`src/rtl/next_pc_unit_if.sv`:
```
// Handshake-free control/flag bundle between decode/ALU and the next-PC stage.
// The master drives control and flags; the slave is the next-PC unit.
interface next_pc_unit_if #(
    parameter int unsigned XLEN  = 32,
    parameter int unsigned CNT_W = 32
);
    logic             stall;
    logic             branch;
    logic             jump;
    logic             jalr;
    logic [2:0]       funct3;
    logic             alu_zero;
    logic             alu_lt;
    logic             alu_ltu;
    logic [XLEN-1:0]  imm;
    logic [XLEN-1:0]  rs1_val;
    logic [XLEN-1:0]  pc;
    logic [XLEN-1:0]  pc_plus4;
    logic [XLEN-1:0]  next_pc;
    logic             redirect;
    logic             halted;
    logic [CNT_W-1:0] branch_cnt;
    logic [CNT_W-1:0] taken_cnt;

    modport master (
        output stall, branch, jump, jalr, funct3,
        output alu_zero, alu_lt, alu_ltu, imm, rs1_val,
        input  pc, pc_plus4, next_pc, redirect, halted,
        input  branch_cnt, taken_cnt
    );

    modport slave (
        input  stall, branch, jump, jalr, funct3,
        input  alu_zero, alu_lt, alu_ltu, imm, rs1_val,
        output pc, pc_plus4, next_pc, redirect, halted,
        output branch_cnt, taken_cnt
    );
endinterface

```
`src/rtl/next_pc_unit.sv`:
```
// PC register with branch/jump redirect, stall hold, misaligned-target halt
// and branch statistics counters.
module next_pc_unit #(
    parameter int unsigned    XLEN     = 32,
    parameter logic [XLEN-1:0] RESET_PC = '0,
    parameter int unsigned    CNT_W    = 32
) (
    input logic           clk,
    input logic           rst,
    next_pc_unit_if.slave bus
);
    typedef enum logic {RUN, HALT} state_t;

    state_t           state, state_nx;
    logic [XLEN-1:0]  pc_q, pc_nx;
    logic [XLEN-1:0]  pc_plus4;
    logic [XLEN-1:0]  jalr_sum;
    logic [XLEN-1:0]  target;
    logic             redirect_q, redirect_nx;
    logic [CNT_W-1:0] bcnt_q, bcnt_nx;
    logic [CNT_W-1:0] tcnt_q, tcnt_nx;
    logic             cond, taken, non_seq, misaligned;

    always_comb begin
        cond = 1'b0;
        case (bus.funct3)
            3'b000:  cond = bus.alu_zero;
            3'b001:  cond = !bus.alu_zero;
            3'b100:  cond = bus.alu_lt;
            3'b101:  cond = !bus.alu_lt;
            3'b110:  cond = bus.alu_ltu;
            3'b111:  cond = !bus.alu_ltu;
            default: cond = 1'b0;
        endcase
    end

    assign taken    = bus.branch & cond;
    assign pc_plus4 = pc_q + XLEN'(4);
    assign jalr_sum = bus.rs1_val + bus.imm;

    always_comb begin
        target = pc_plus4;
        if (bus.jalr)
            target = jalr_sum & {{(XLEN-1){1'b1}}, 1'b0};
        else if (bus.jump || taken)
            target = pc_q + bus.imm;
    end

    assign non_seq    = bus.jalr | bus.jump | taken;
    assign misaligned = non_seq & (target[1:0] != 2'b00);

    // Branch counters still see a branch that a jump overrode.
    always_comb begin
        state_nx    = state;
        pc_nx       = pc_q;
        redirect_nx = 1'b0;
        bcnt_nx     = bcnt_q;
        tcnt_nx     = tcnt_q;
        if (state == RUN && !bus.stall) begin
            if (misaligned) begin
                state_nx = HALT;
            end else begin
                pc_nx       = target;
                redirect_nx = non_seq;
                if (bus.branch)
                    bcnt_nx = bcnt_q + CNT_W'(1);
                if (taken)
                    tcnt_nx = tcnt_q + CNT_W'(1);
            end
        end
    end

    always_ff @(posedge clk) begin
        if (rst) begin
            state      <= RUN;
            pc_q       <= RESET_PC;
            redirect_q <= 1'b0;
            bcnt_q     <= '0;
            tcnt_q     <= '0;
        end else begin
            state      <= state_nx;
            pc_q       <= pc_nx;
            redirect_q <= redirect_nx;
            bcnt_q     <= bcnt_nx;
            tcnt_q     <= tcnt_nx;
        end
    end

    assign bus.pc         = pc_q;
    assign bus.pc_plus4   = pc_plus4;
    assign bus.next_pc    = (state == HALT) ? pc_q : target;
    assign bus.redirect   = redirect_q;
    assign bus.halted     = (state == HALT);
    assign bus.branch_cnt = bcnt_q;
    assign bus.taken_cnt  = tcnt_q;
endmodule
```
`src/flat_wrapper.sv`:
```
// flat-port wrapper written by rule: the top's interface ports become plain ports
module next_pc_unit_flat 
#(
    parameter int unsigned    XLEN     = 32,
    parameter logic [XLEN-1:0] RESET_PC = '0,
    parameter int unsigned    CNT_W    = 32
)
  (clk, rst, bus_stall, bus_branch, bus_jump, bus_jalr, bus_funct3, bus_alu_zero, bus_alu_lt, bus_alu_ltu, bus_imm, bus_rs1_val, bus_pc, bus_pc_plus4, bus_next_pc, bus_redirect, bus_halted, bus_branch_cnt, bus_taken_cnt);
  next_pc_unit_if #(.XLEN(XLEN), .CNT_W(CNT_W)) bus_i ();
  input logic clk;
  input logic rst;
  input wire logic [$bits(bus_i.stall)-1:0] bus_stall;
  input wire logic [$bits(bus_i.branch)-1:0] bus_branch;
  input wire logic [$bits(bus_i.jump)-1:0] bus_jump;
  input wire logic [$bits(bus_i.jalr)-1:0] bus_jalr;
  input wire logic [$bits(bus_i.funct3)-1:0] bus_funct3;
  input wire logic [$bits(bus_i.alu_zero)-1:0] bus_alu_zero;
  input wire logic [$bits(bus_i.alu_lt)-1:0] bus_alu_lt;
  input wire logic [$bits(bus_i.alu_ltu)-1:0] bus_alu_ltu;
  input wire logic [$bits(bus_i.imm)-1:0] bus_imm;
  input wire logic [$bits(bus_i.rs1_val)-1:0] bus_rs1_val;
  output wire logic [$bits(bus_i.pc)-1:0] bus_pc;
  output wire logic [$bits(bus_i.pc_plus4)-1:0] bus_pc_plus4;
  output wire logic [$bits(bus_i.next_pc)-1:0] bus_next_pc;
  output wire logic [$bits(bus_i.redirect)-1:0] bus_redirect;
  output wire logic [$bits(bus_i.halted)-1:0] bus_halted;
  output wire logic [$bits(bus_i.branch_cnt)-1:0] bus_branch_cnt;
  output wire logic [$bits(bus_i.taken_cnt)-1:0] bus_taken_cnt;
  assign bus_i.stall = bus_stall;
  assign bus_i.branch = bus_branch;
  assign bus_i.jump = bus_jump;
  assign bus_i.jalr = bus_jalr;
  assign bus_i.funct3 = bus_funct3;
  assign bus_i.alu_zero = bus_alu_zero;
  assign bus_i.alu_lt = bus_alu_lt;
  assign bus_i.alu_ltu = bus_alu_ltu;
  assign bus_i.imm = bus_imm;
  assign bus_i.rs1_val = bus_rs1_val;
  assign bus_pc = bus_i.pc;
  assign bus_pc_plus4 = bus_i.pc_plus4;
  assign bus_next_pc = bus_i.next_pc;
  assign bus_redirect = bus_i.redirect;
  assign bus_halted = bus_i.halted;
  assign bus_branch_cnt = bus_i.branch_cnt;
  assign bus_taken_cnt = bus_i.taken_cnt;
  next_pc_unit #(.XLEN(XLEN), .RESET_PC(RESET_PC), .CNT_W(CNT_W)) u_core (.clk(clk), .rst(rst), .bus(bus_i));
endmodule
```
`config.mk`:
```
export PLATFORM = ihp-sg13g2
export DESIGN_NAME = next_pc_unit_flat
export DESIGN_NICKNAME = d
export VERILOG_FILES = /design/src/rtl/next_pc_unit_if.sv /design/src/rtl/next_pc_unit.sv /design/src/flat_wrapper.sv
export SDC_FILE = /design/constraint.sdc
export NUM_CORES = 1
export LEC_CHECK = 0
export BUFFER_PORTS_ARGS = -buffer_cell sg13g2_buf_4
export CELL_PAD_IN_SITES_DETAIL_PLACEMENT = 1
export CELL_PAD_IN_SITES_GLOBAL_PLACEMENT = 2
export CORE_UTILIZATION = 35
export CTS_CLUSTER_DIAMETER = 50
export DETAILED_ROUTE_END_ITERATION = 12
export PLACE_DENSITY_LB_ADDON = 0.1
export SLEW_MARGIN = 20
export SYNTH_ARGS = -nofsm -noshare
export SYNTH_HDL_FRONTEND = slang
export SYNTH_SLANG_ARGS = --single-unit
```
`constraint.sdc`:
```
create_clock -name clk -period 7 [get_ports clk]
set_input_delay 0.35 -clock clk [delete_from_list [all_inputs] [get_ports clk]]
set_output_delay 0.35 -clock clk [all_outputs]
set_load 0.02 [all_outputs]
```
==> metrics.cfg, run 1 <==
[status]
status = finished, violations left
violations = fanout limit

[setup_path]
critPathArrivalTime_ns = 3.71
critical_path.max_stage_delay_ns = 0.61
cp_top_family = compound AO/OA/AOI/OAI gates
worst-path-buf-inv = 1
crit_start = u_core.bus.pc[0]$_SDFFE_PP0P_
critPathMostFrequentCell = a221oi_1
critPathLaunchType = flip-flop
worstPathCellList = nand2_2, o21ai_1, a21oi_2, a221oi_1, a221oi_1, a221oi_1, a21oi_2, a221oi_1, o21ai_1, a21o_1, xor2_1, a221oi_1, a21oi_1, buf_4
reg2reg_to = u_core.bus.pc[30]$_SDFFE_PP0P_
critPathKind = flip-flop to output pin
critPathCaptureType = output pin
r2r_start = u_core.bus.pc[0]$_SDFFE_PP0P_
rr_worst_depth = 13
slowest_stage = a221oi_1
crit_path_max_fanout = 8
required_ns = 6.65
r2r_setup_slack_ns = 3.63

[placed_design]
place_hpwl_um = 41300
portBuffers = 237
dp_slack_ns = 3.13
gp_congestion = 0.551

[final_layout]
fin_util_pct = 44.9
final_cell_mix = 237 x buf_4, 200 x nor2_1, 134 x xnor2_1
drive_gt1_share_pct = 15.8
nNetsFinal = 1762
multi_input_comb_area_um2 = 11100
n_antenna_cell = 0
seqCellArea_um2 = 4800
final_common_cell = buf_4
area_growth_pct = 26.1
nFillCells = 3593

[clocking]
cts_tree = built
cts_root_buf = buf_8
clockBufferDepth = 2
clkSinkCount = 98
postCtsSetupBuffers = 0
hold_buffers = 0
clock_latency_ns = 0.30
clkTransAtPathRegs_ns = 0.03
cts_buffers = 17
cts-resized-gates = 0
cts_max_level = 4

[sta]
final.min_clock_period_ns = 4.06
finalMaxSlewViolations = 0
finalHoldViolCount = 0
rsz0062_at_grt = no
fmaxAchievable_mhz = 246
finalSetupTns_ns = 0
post-route-worst-setup-slack_ns = 2.94
relSlewSlack_pct = 70.2
period_share_pct = 58.0
setup_viol = 0
drv_fanout = 1
finClkSkew_ns = 0.00784
tightestPinTransition_ns = 0.747

[synthesis]
ys_ff_latch = 98
ys_warn_count = 1
synth.area.top_cells = dfrbpq_1 28%, xnor2_1 11%, nor2_1 8.4%
syn_area_um2 = 17300
synthFlopType = dfrbpq_1
yosysSeqAreaShare_pct = 27.8
synth_comb_area_leader = simple AND/OR/NAND/NOR gates
avgSynthCellArea_um2 = 12.6
synthSimpleGateAreaFrac_pct = 29.0
synth_top_area_share_pct = 27.8
synth_mux_area_share_pct = 1.15
synth_compound_area_share_pct = 16.6
synth_top_area_cell = dfrbpq_1
synthDistinctLibCells = 36
syn_inst = 1372
synthXorXnorAreaFrac_pct = 17.3

[global_route]
grt-ovfl-total = 0
grt_start_max_net_pins = 17
grtUsageTotal_pct = 9.94
antenna_found_initial = 0
grt_first_pass_wirelength_um = 75500
first_global_vias = 10500

[hold_path]
hold_path_end = u_core.bus.halted$_SDFFE_PP0P_
worstHoldPathType = primary input to flip-flop
hold_path_depth = 3
min_from = bus_stall

[floorplanning]
coreArea_um2 = 48600
io_pins = 238
start_util_pct = 35.6
rows = 58
die_y_um = 257
die_w_um = 257
dieArea_um2 = 66200
nWellTaps = 0

[flow_run]
drv_cap = 0

[power_and_ir_drop]
leakage_nw = 1640
peakVddDrop_uv = 2090
power.density_nw_per_um2 = 84.0

[detailed_routing]
drtIter0Drc = 387
ant_nets = 0
dr.pass1.iters = 4
routed_wl_um = 49900
viasPerCell = 5.81
vias = 9860
remaining_drc_errors = 0
wl_per_cell_um = 29.4

## cell usage after synthesis, types with 12 or more instances
master	n
xnor2_1	134
nor2b_1	18
dfrbpq_1	98
and3_1	12
a22oi_1	15
and2_1	27
a21o_1	24
inv_1	56
nor2_1	200
nand4_1	25
nor3_1	44
buf_2	21
nand2_1	125
o21ai_1	120
a221oi_1	26
nand3_1	65
buf_1	97
or2_1	16
xor2_1	72
a21oi_1	96
## metrics by stage
step / power (mW) / std cells / area (µm²) / hold WS [ns]
2_1_floorplan: 1.10 / 1469 / 18000 / 0.350
3_3_place_gp: 1.29 / 1667 / 21000 / 0.325
3_5_place_dp: 1.29 / 1667 / 21000 / 0.331
4_1_cts: 1.85 / 1698 / 21800 / 0.254
5_1_grt: 1.92 / 1698 / 21800 / 0.260
6_report: 1.83 / 1698 / 21800 / 0.276
## final cells by class
class	instances	share of cell area, %
clock buffer	17	3.44
clock inverter	14	0.349
inverter	56	1.40
multi-input combinational	1087	50.7
sequential	98	22.0
tie	98	3.26
timing repair buffer	328	18.8
## tightest hold or removal path, stage by stage
cell      delay (ns)
buf_4           0.07
nand3b_1        0.06
a21oi_1         0.05
## state kept, by name, summed over array words and instances, names as in the netlist
| signal | flops |
|---|---|
| u_core.bus.branch_cnt | 32 |
| u_core.bus.pc | 32 |
| u_core.bus.taken_cnt | 32 |
| u_core.bus.halted | 1 |
| u_core.bus.redirect | 1 |
## routing by layer
| layer | up-vias | GRT usage [%] | part of all wire [%] | wire length [µm] |
|---|---|---|---|---|
| Metal4 | 0 | 0 | 1.4 | 710 |
| Metal2 | 4548 | 23.9 | 52 | 26100 |
| Metal3 | 111 | 16.6 | 46 | 23100 |
| Metal5 | - | 0 | 0 | 0 |
| Metal1 | 5201 | - | - | - |
## how the worst max path moves through the flow
stage	slack, ns	cells after the start	end
2_1_floorplan	4.23	16	bus_next_pc[31]
3_3_place_gp	3.24	15	bus_next_pc[29]
3_5_place_dp	3.13	15	bus_next_pc[29]
4_1_cts	2.92	14	bus_next_pc[29]
5_1_grt	2.62	14	bus_next_pc[29]
6_report	2.94	14	bus_next_pc[29]
## cells by family after synthesis
logic type      Yosys count
other cells               1
flops                    98
xor+xnor                206
buf+inv                 186
mux                      11
simple gates            585
compound gates          285
## report_power, final
group          internal [mW]  switching, mW
clock                  0.348          0.199
combinational          0.202          0.286
sequential             0.779         0.0169
total                   1.33          0.501
(Power assumes the default switching activity.)
==> run 2, diff against run 1 <==
- CORE_UTILIZATION: 35 -> 31
- clock period: 7 -> 3.35 ns (I/O delays scaled with it)
==> run 2 against run 1 <==
Compared with the run above: the run still ends with fanout limit unresolved; non-clock buffer count up 22; largest power group unchanged; largest cell class unchanged; wire length up 2.0%; hold slack worse by 0.25 ns; count of clock-buffer cells in the layout did not move.
==> metrics.cfg, run 2 (synthesized netlist as in run 1, its figures left out) <==
[floorplanning]
die_y_um = 271  ; +5.4%
dieArea_um2 = 73600  ; +11%
rows = 62  ; +6.9%
nWellTaps = 0  ; unchanged
coreArea_um2 = 55200  ; +14%
start_util_pct = 31.3  ; -4.3 points
die_w_um = 271  ; +5.4%
io_pins = 238  ; unchanged

[power_and_ir_drop]
power_mw = 3.82  ; +110%
swShare_pct = 27.2  ; -0.19 points
leakage_nw = 2040  ; +25%
clkPwrFrac_pct = 29.7  ; -0.2 points
seqPwrFrac_pct = 43.5  ; about the same
power.density_nw_per_um2 = 174  ; +110%
peakVddDrop_uv = 2760  ; +32%
p_int_mw = 2.78  ; +110%
comb_power_share_pct = 26.8  ; +0.2 points
switchingPower_mw = 1.04  ; +110%

[flow_run]
drv_cap = 0  ; unchanged

[global_route]
grtUsageTotal_pct = 9.08  ; -0.86 points
grt_util_metal3_pct = 15.1  ; -1.4 points
grt_first_pass_wirelength_um = 76600  ; +1.5%
first_global_vias = 10600  ; +0.69%
grt_start_max_net_pins = 17  ; unchanged
use_metal2_pct = 21.8  ; -2.1 points
use_metal4_pct = 0  ; unchanged
top_usage_layer = Metal2
antenna_found_initial = 0  ; unchanged
grt-ovfl-total = 0  ; unchanged

[final_layout]
nNetsFinal = 1784  ; +1.2%
seqCellArea_um2 = 4800  ; unchanged
multi_input_comb_area_um2 = 11100  ; unchanged
nFillCells = 4095  ; +14%
n_antenna_cell = 0  ; unchanged
fin_util_pct = 39.8  ; -5.1 points
final_cells = 1720  ; +1.3%
final_common_cell = buf_4
area_growth_pct = 27.1
final_cell_mix = 237 x buf_4, 200 x nor2_1, 134 x xnor2_1
drive_gt1_share_pct = 16.0  ; +0.15 points

[clocking]
clock_latency_ns = 0.31  ; about the same
cts_root_buf = buf_8
cts_tree = built
hold_buffers = 0  ; unchanged
cts_buffers = 17  ; unchanged
clkTransAtPathRegs_ns = 0.03  ; about the same
cts_max_level = 4  ; unchanged
clockBufferDepth = 2  ; unchanged
clkSinkCount = 98  ; unchanged

[placed_design]
placedCellCount = 1677  ; +0.60%
gp_congestion = 0.553  ; +0.40%
portBuffers = 237  ; unchanged
place_hpwl_um = 42900  ; +4.0%

[detailed_routing]
routed_wl_um = 50900  ; +2.0%
drtIter0Drc = 477  ; +23%
vias = 9807  ; -0.54%
wl_metal2_um = 27100  ; +3.7%
dr_wl_metal3_um = 23500  ; +1.6%
remaining_drc_errors = 0  ; unchanged
ant_nets = 0  ; unchanged
dr.pass1.iters = 4  ; unchanged
wl_per_cell_um = 29.6  ; +0.68%
routed-wl-metal4_um = 365  ; -49%
viasPerCell = 5.70  ; -1.8%

[sta]
period_share_pct = 93.1
finClkSkew_ns = 0.00496  ; -0.00288 ns
final.min_clock_period_ns = 3.12
fmaxAchievable_mhz = 321
setup_viol = 0  ; unchanged
relSlewSlack_pct = 79.5  ; +9.3 points
finalMaxSlewViolations = 0  ; unchanged
finalHoldViolCount = 0  ; unchanged
drv_fanout = 1  ; unchanged
tightestPinTransition_ns = 0.514  ; -0.233 ns
finalSetupTns_ns = 0  ; unchanged
whs_ns = 0.0225  ; -0.253 ns

[setup_path]
crit_path_max_fanout = 7  ; -1
critPathLaunchType = flip-flop
critPathCaptureType = output pin
critPathArrivalTime_ns = 2.95  ; -0.76 ns
required_ns = 3.18  ; -3.47 ns
critPathKind = flip-flop to output pin

[hold_path]
worstHoldPathType = primary input to flip-flop

[status]
violations = fanout limit
status = finished, violations left

-- run 2: changes by cell type in the layout (fill, tap and decap cells not counted), sizes merged --
cell	previous run	this run
buf	345	367
-- run 2: worst paths after layout --
check,start,endpoint,slack [ns],cells past startpoint
setup / recovery,u_core.bus.pc[0]$_SDFFE_PP0P_,bus_next_pc[29],0.23,16
hold / removal,rst,u_core.bus.branch_cnt[27]$_SDFFE_PP0P_,0.02,2
setup reg to reg,u_core.bus.pc[1]$_SDFFE_PP0P_,u_core.bus.taken_cnt[31]$_SDFFE_PP0P_,0.63,13
hold reg to reg,u_core.bus.branch_cnt[12]$_SDFFE_PP0P_,u_core.bus.branch_cnt[12]$_SDFFE_PP0P_,0.34,2
-- run 2: routing by layer --
metal	vias up	part of all wire, %
Metal4	2	0.72
Metal2	4503	53
Metal5	-	0.0020
Metal3	60	46
Metal1	5242	-
-- run 2: power by group through the flow --
stage | registers (mW) | clock network, mW | logic (mW)
global route | 1.67 | 1.22 | 1.13
CTS | 1.66 | 1.17 | 1.04
floorplan | 1.67 | 0 | 0.617
finish | 1.66 | 1.14 | 1.02
detailed placement | 1.68 | 0 | 1.03
global placement | 1.68 | 0 | 1.03
-- run 2: final cells by class --
type	count	area share (%)
Clock buffer	17	3.41
Tie cell	98	3.24
Sequential cell	98	21.8
Timing Repair Buffer	350	19.4
Clock inverter	14	0.347
Inverter	56	1.39
Multi-Input combinational cell	1087	50.4
-- run 2: timing repair --
action                                  4_1_cts  5_1_grt
hold endpoints to repair                      0        0
gates cloned                                  0        0
pin swaps                                     2        7
endpoints found under the setup margin        2        9
gates resized for setup                       0        1
setup buffers                                 0       12
-- run 2: worst max-delay path: stages (launching register included) --
cell,delay [ns]
dfrbpq_1,0.27
nand2_2,0.11
o21ai_1,0.21
a21oi_2,0.10
a221oi_1,0.15
buf_2,0.12
a221oi_1,0.07
buf_2,0.13
a221oi_1,0.18
a21oi_2,0.14
a221oi_1,0.16
o21ai_1,0.17
a21o_1,0.18
xor2_1,0.11
a221oi_1,0.22
a21oi_1,0.17
buf_4,0.13
-- run 2: through the flow --
step / setup WS [ns] / instance area, µm²
after floorplan: 0.759 / 18000
after global placement: 0.359 / 21100
after detailed placement: 0.313 / 21100
after CTS: -0.00251 / 21900
after global routing: -0.0310 / 22000
final: 0.232 / 22000
==> run 3, diff against run 2 <==
- PLACE_DENSITY: not set -> 0.88
- PLACE_DENSITY_LB_ADDON: 0.1 -> not set
==> run 3 against run 2 <==
Compared with the run above: the run still ends with fanout limit unresolved; non-clock buffer count down 2; largest cell class unchanged; fmax up 0.57%; worst setup slack improved by 0.018 ns.
==> metrics.cfg, run 3 (synthesized netlist as in run 1, its figures left out) <==
[status]
status = finished, violations left
violations = fanout limit

[clocking]
clock_latency_ns = 0.30  ; about the same
clkTransAtPathRegs_ns = 0.03  ; about the same
clkSinkCount = 98  ; unchanged
cts_root_buf = buf_8
cts_max_level = 4  ; unchanged
clockBufferDepth = 2  ; unchanged
cts_tree = built
hold_buffers = 0  ; unchanged
cts_buffers = 17  ; unchanged

[setup_path]
crit_path_max_fanout = 7  ; unchanged
required_ns = 3.18  ; about the same
critPathArrivalTime_ns = 2.93  ; -0.02 ns
worstPathCellList = and3_1, nand4_1, buf_2, nor4_2, and2_1, and4_1, and2_1, and4_1, nand3_1, xnor2_1, o21ai_1, o21ai_1, a221oi_1, a21oi_1, buf_4
critPathKind = flip-flop to output pin
critPathCaptureType = output pin
cp_top_family = simple AND/OR/NAND/NOR gates
slowest_stage = and3_1
critical_path.max_stage_delay_ns = 0.27  ; about the same
worst-path-buf-inv = 2  ; -1
critPathLaunchType = flip-flop

[floorplanning]
start_util_pct = 31.3  ; unchanged
dieArea_um2 = 73600  ; unchanged
rows = 62  ; unchanged
coreArea_um2 = 55200  ; unchanged
io_pins = 238  ; unchanged
die_w_um = 271  ; unchanged
nWellTaps = 0  ; unchanged
die_y_um = 271  ; unchanged

[global_route]
grt_first_pass_wirelength_um = 77800  ; +1.5%
first_global_vias = 10700  ; +0.65%
grtUsageTotal_pct = 9.11  ; +0.032 points
grt-ovfl-total = 0  ; unchanged
grt_start_max_net_pins = 17  ; unchanged
antenna_found_initial = 0  ; unchanged

[placed_design]
gp_congestion = 0.561  ; +1.5%
portBuffers = 237  ; unchanged
dpl-instance-area_um2 = 21100  ; about the same
place_hpwl_um = 43300  ; +0.91%
dp_slack_ns = 0.296  ; -0.0172 ns
placedCellCount = 1679  ; +0.12%

[detailed_routing]
vias = 9879  ; +0.73%
drtIter0Drc = 459  ; -3.8%
remaining_drc_errors = 0  ; unchanged
wl_per_cell_um = 29.8  ; +0.69%
dr.pass1.iters = 4  ; unchanged
viasPerCell = 5.75  ; +0.85%
ant_nets = 0  ; unchanged
routed_wl_um = 51200  ; +0.57%

[final_layout]
final_cell_mix = 237 x buf_4, 200 x nor2_1, 134 x xnor2_1
nNetsFinal = 1782  ; -0.11%
n_antenna_cell = 0  ; unchanged
area_growth_pct = 27.0  ; about the same
drive_gt1_share_pct = 16.0  ; +0.019 points
final_common_cell = buf_4
design_area_um2 = 22000  ; about the same
final_cells = 1718  ; -0.12%

[sta]
relSlewSlack_pct = 76.6  ; -2.9 points
drv_fanout = 1  ; unchanged
tightestPinTransition_ns = 0.586  ; +0.0720 ns
fmaxAchievable_mhz = 323  ; +0.57%
finalHoldViolCount = 0  ; unchanged
setup_viol = 0  ; unchanged
post-route-worst-setup-slack_ns = 0.249  ; +0.0178 ns
finalSetupTns_ns = 0  ; unchanged
finalMaxSlewViolations = 0  ; unchanged
final.min_clock_period_ns = 3.10  ; -0.0178 ns
finClkSkew_ns = 0.00534  ; +0.000387 ns
period_share_pct = 92.6  ; -0.53 points

[power_and_ir_drop]
leakage_nw = 2030  ; -0.57%
peakVddDrop_uv = 2270  ; -18%
power_mw = 3.83  ; +0.25%
power.density_nw_per_um2 = 175  ; +0.30%

[flow_run]
drv_cap = 0  ; unchanged

[hold_path]
worstHoldPathType = primary input to flip-flop

run 3: metal layers:
| layer | up-vias | track usage [%] | wire length [µm] |
|---|---|---|---|
| Metal4 | 0 | 0.0994 | 577 |
| Metal1 | 5245 | - | - |
| Metal5 | - | 0 | 0 |
| Metal3 | 106 | 14.7 | 23300 |
| Metal2 | 4528 | 22.4 | 27400 |
run 3: cell type report:
cell class / instances / area (µm²)
timing repair buffer: 348 / 4250
inverter: 56 / 305
clock inverter: 14 / 76.2
sequential: 98 / 4800
tie: 98 / 711
fill: 4125 / 33300
multi-input combinational: 1087 / 11100
clock buffer: 17 / 749
run 3: path summary, 6_finish.rpt:
check	from	end	slack [ns]	cells after the start
max	u_core.bus.pc[4]$_SDFFE_PP0P_	bus_next_pc[31]	0.25	15
min	bus_stall	u_core.bus.halted$_SDFFE_PP0P_	0.09	3
min reg2reg	u_core.bus.pc[18]$_SDFFE_PP0P_	u_core.bus.pc[18]$_SDFFE_PP0P_	0.33	2
max reg2reg	u_core.bus.pc[4]$_SDFFE_PP0P_	u_core.bus.pc[31]$_SDFFE_PP0P_	0.70	14
run 3: worst reg2reg max path, stage delays in order (launching register included):
cell and delay (ns):
dfrbpq_1 0.26, and3_1 0.27, nand4_1 0.15, buf_2 0.11, nor4_2 0.25, and2_1 0.20, and4_1 0.21, and2_1 0.16
and4_1 0.23, nand3_1 0.12, xnor2_1 0.14, o21ai_1 0.12, o21ai_1 0.07, a221oi_1 0.13, a21oi_1 0.10
run 3: metrics by stage:
step | hold slack [ns] | util, %
final | 0.0947 | 39.8
after CTS | 0.0762 | 39.7
after floorplan | 0.311 | -
after detailed placement | 0.317 | 38.2
after global placement | 0.316 | 38.2
after global routing | 0.0785 | 39.8
run 3: power by group:
group / switching (mW) / internal, mW
Combinational: 0.604 / 0.427
Clock: 0.410 / 0.728
Sequential: 0.0347 / 1.63
run 3: repair_timing:
item / 4_1_cts / 5_1_grt
pin swaps: 1 / 5
setup buffers: 1 / 7
setup endpoints to repair: 1 / 4
resized for setup: 0 / 2
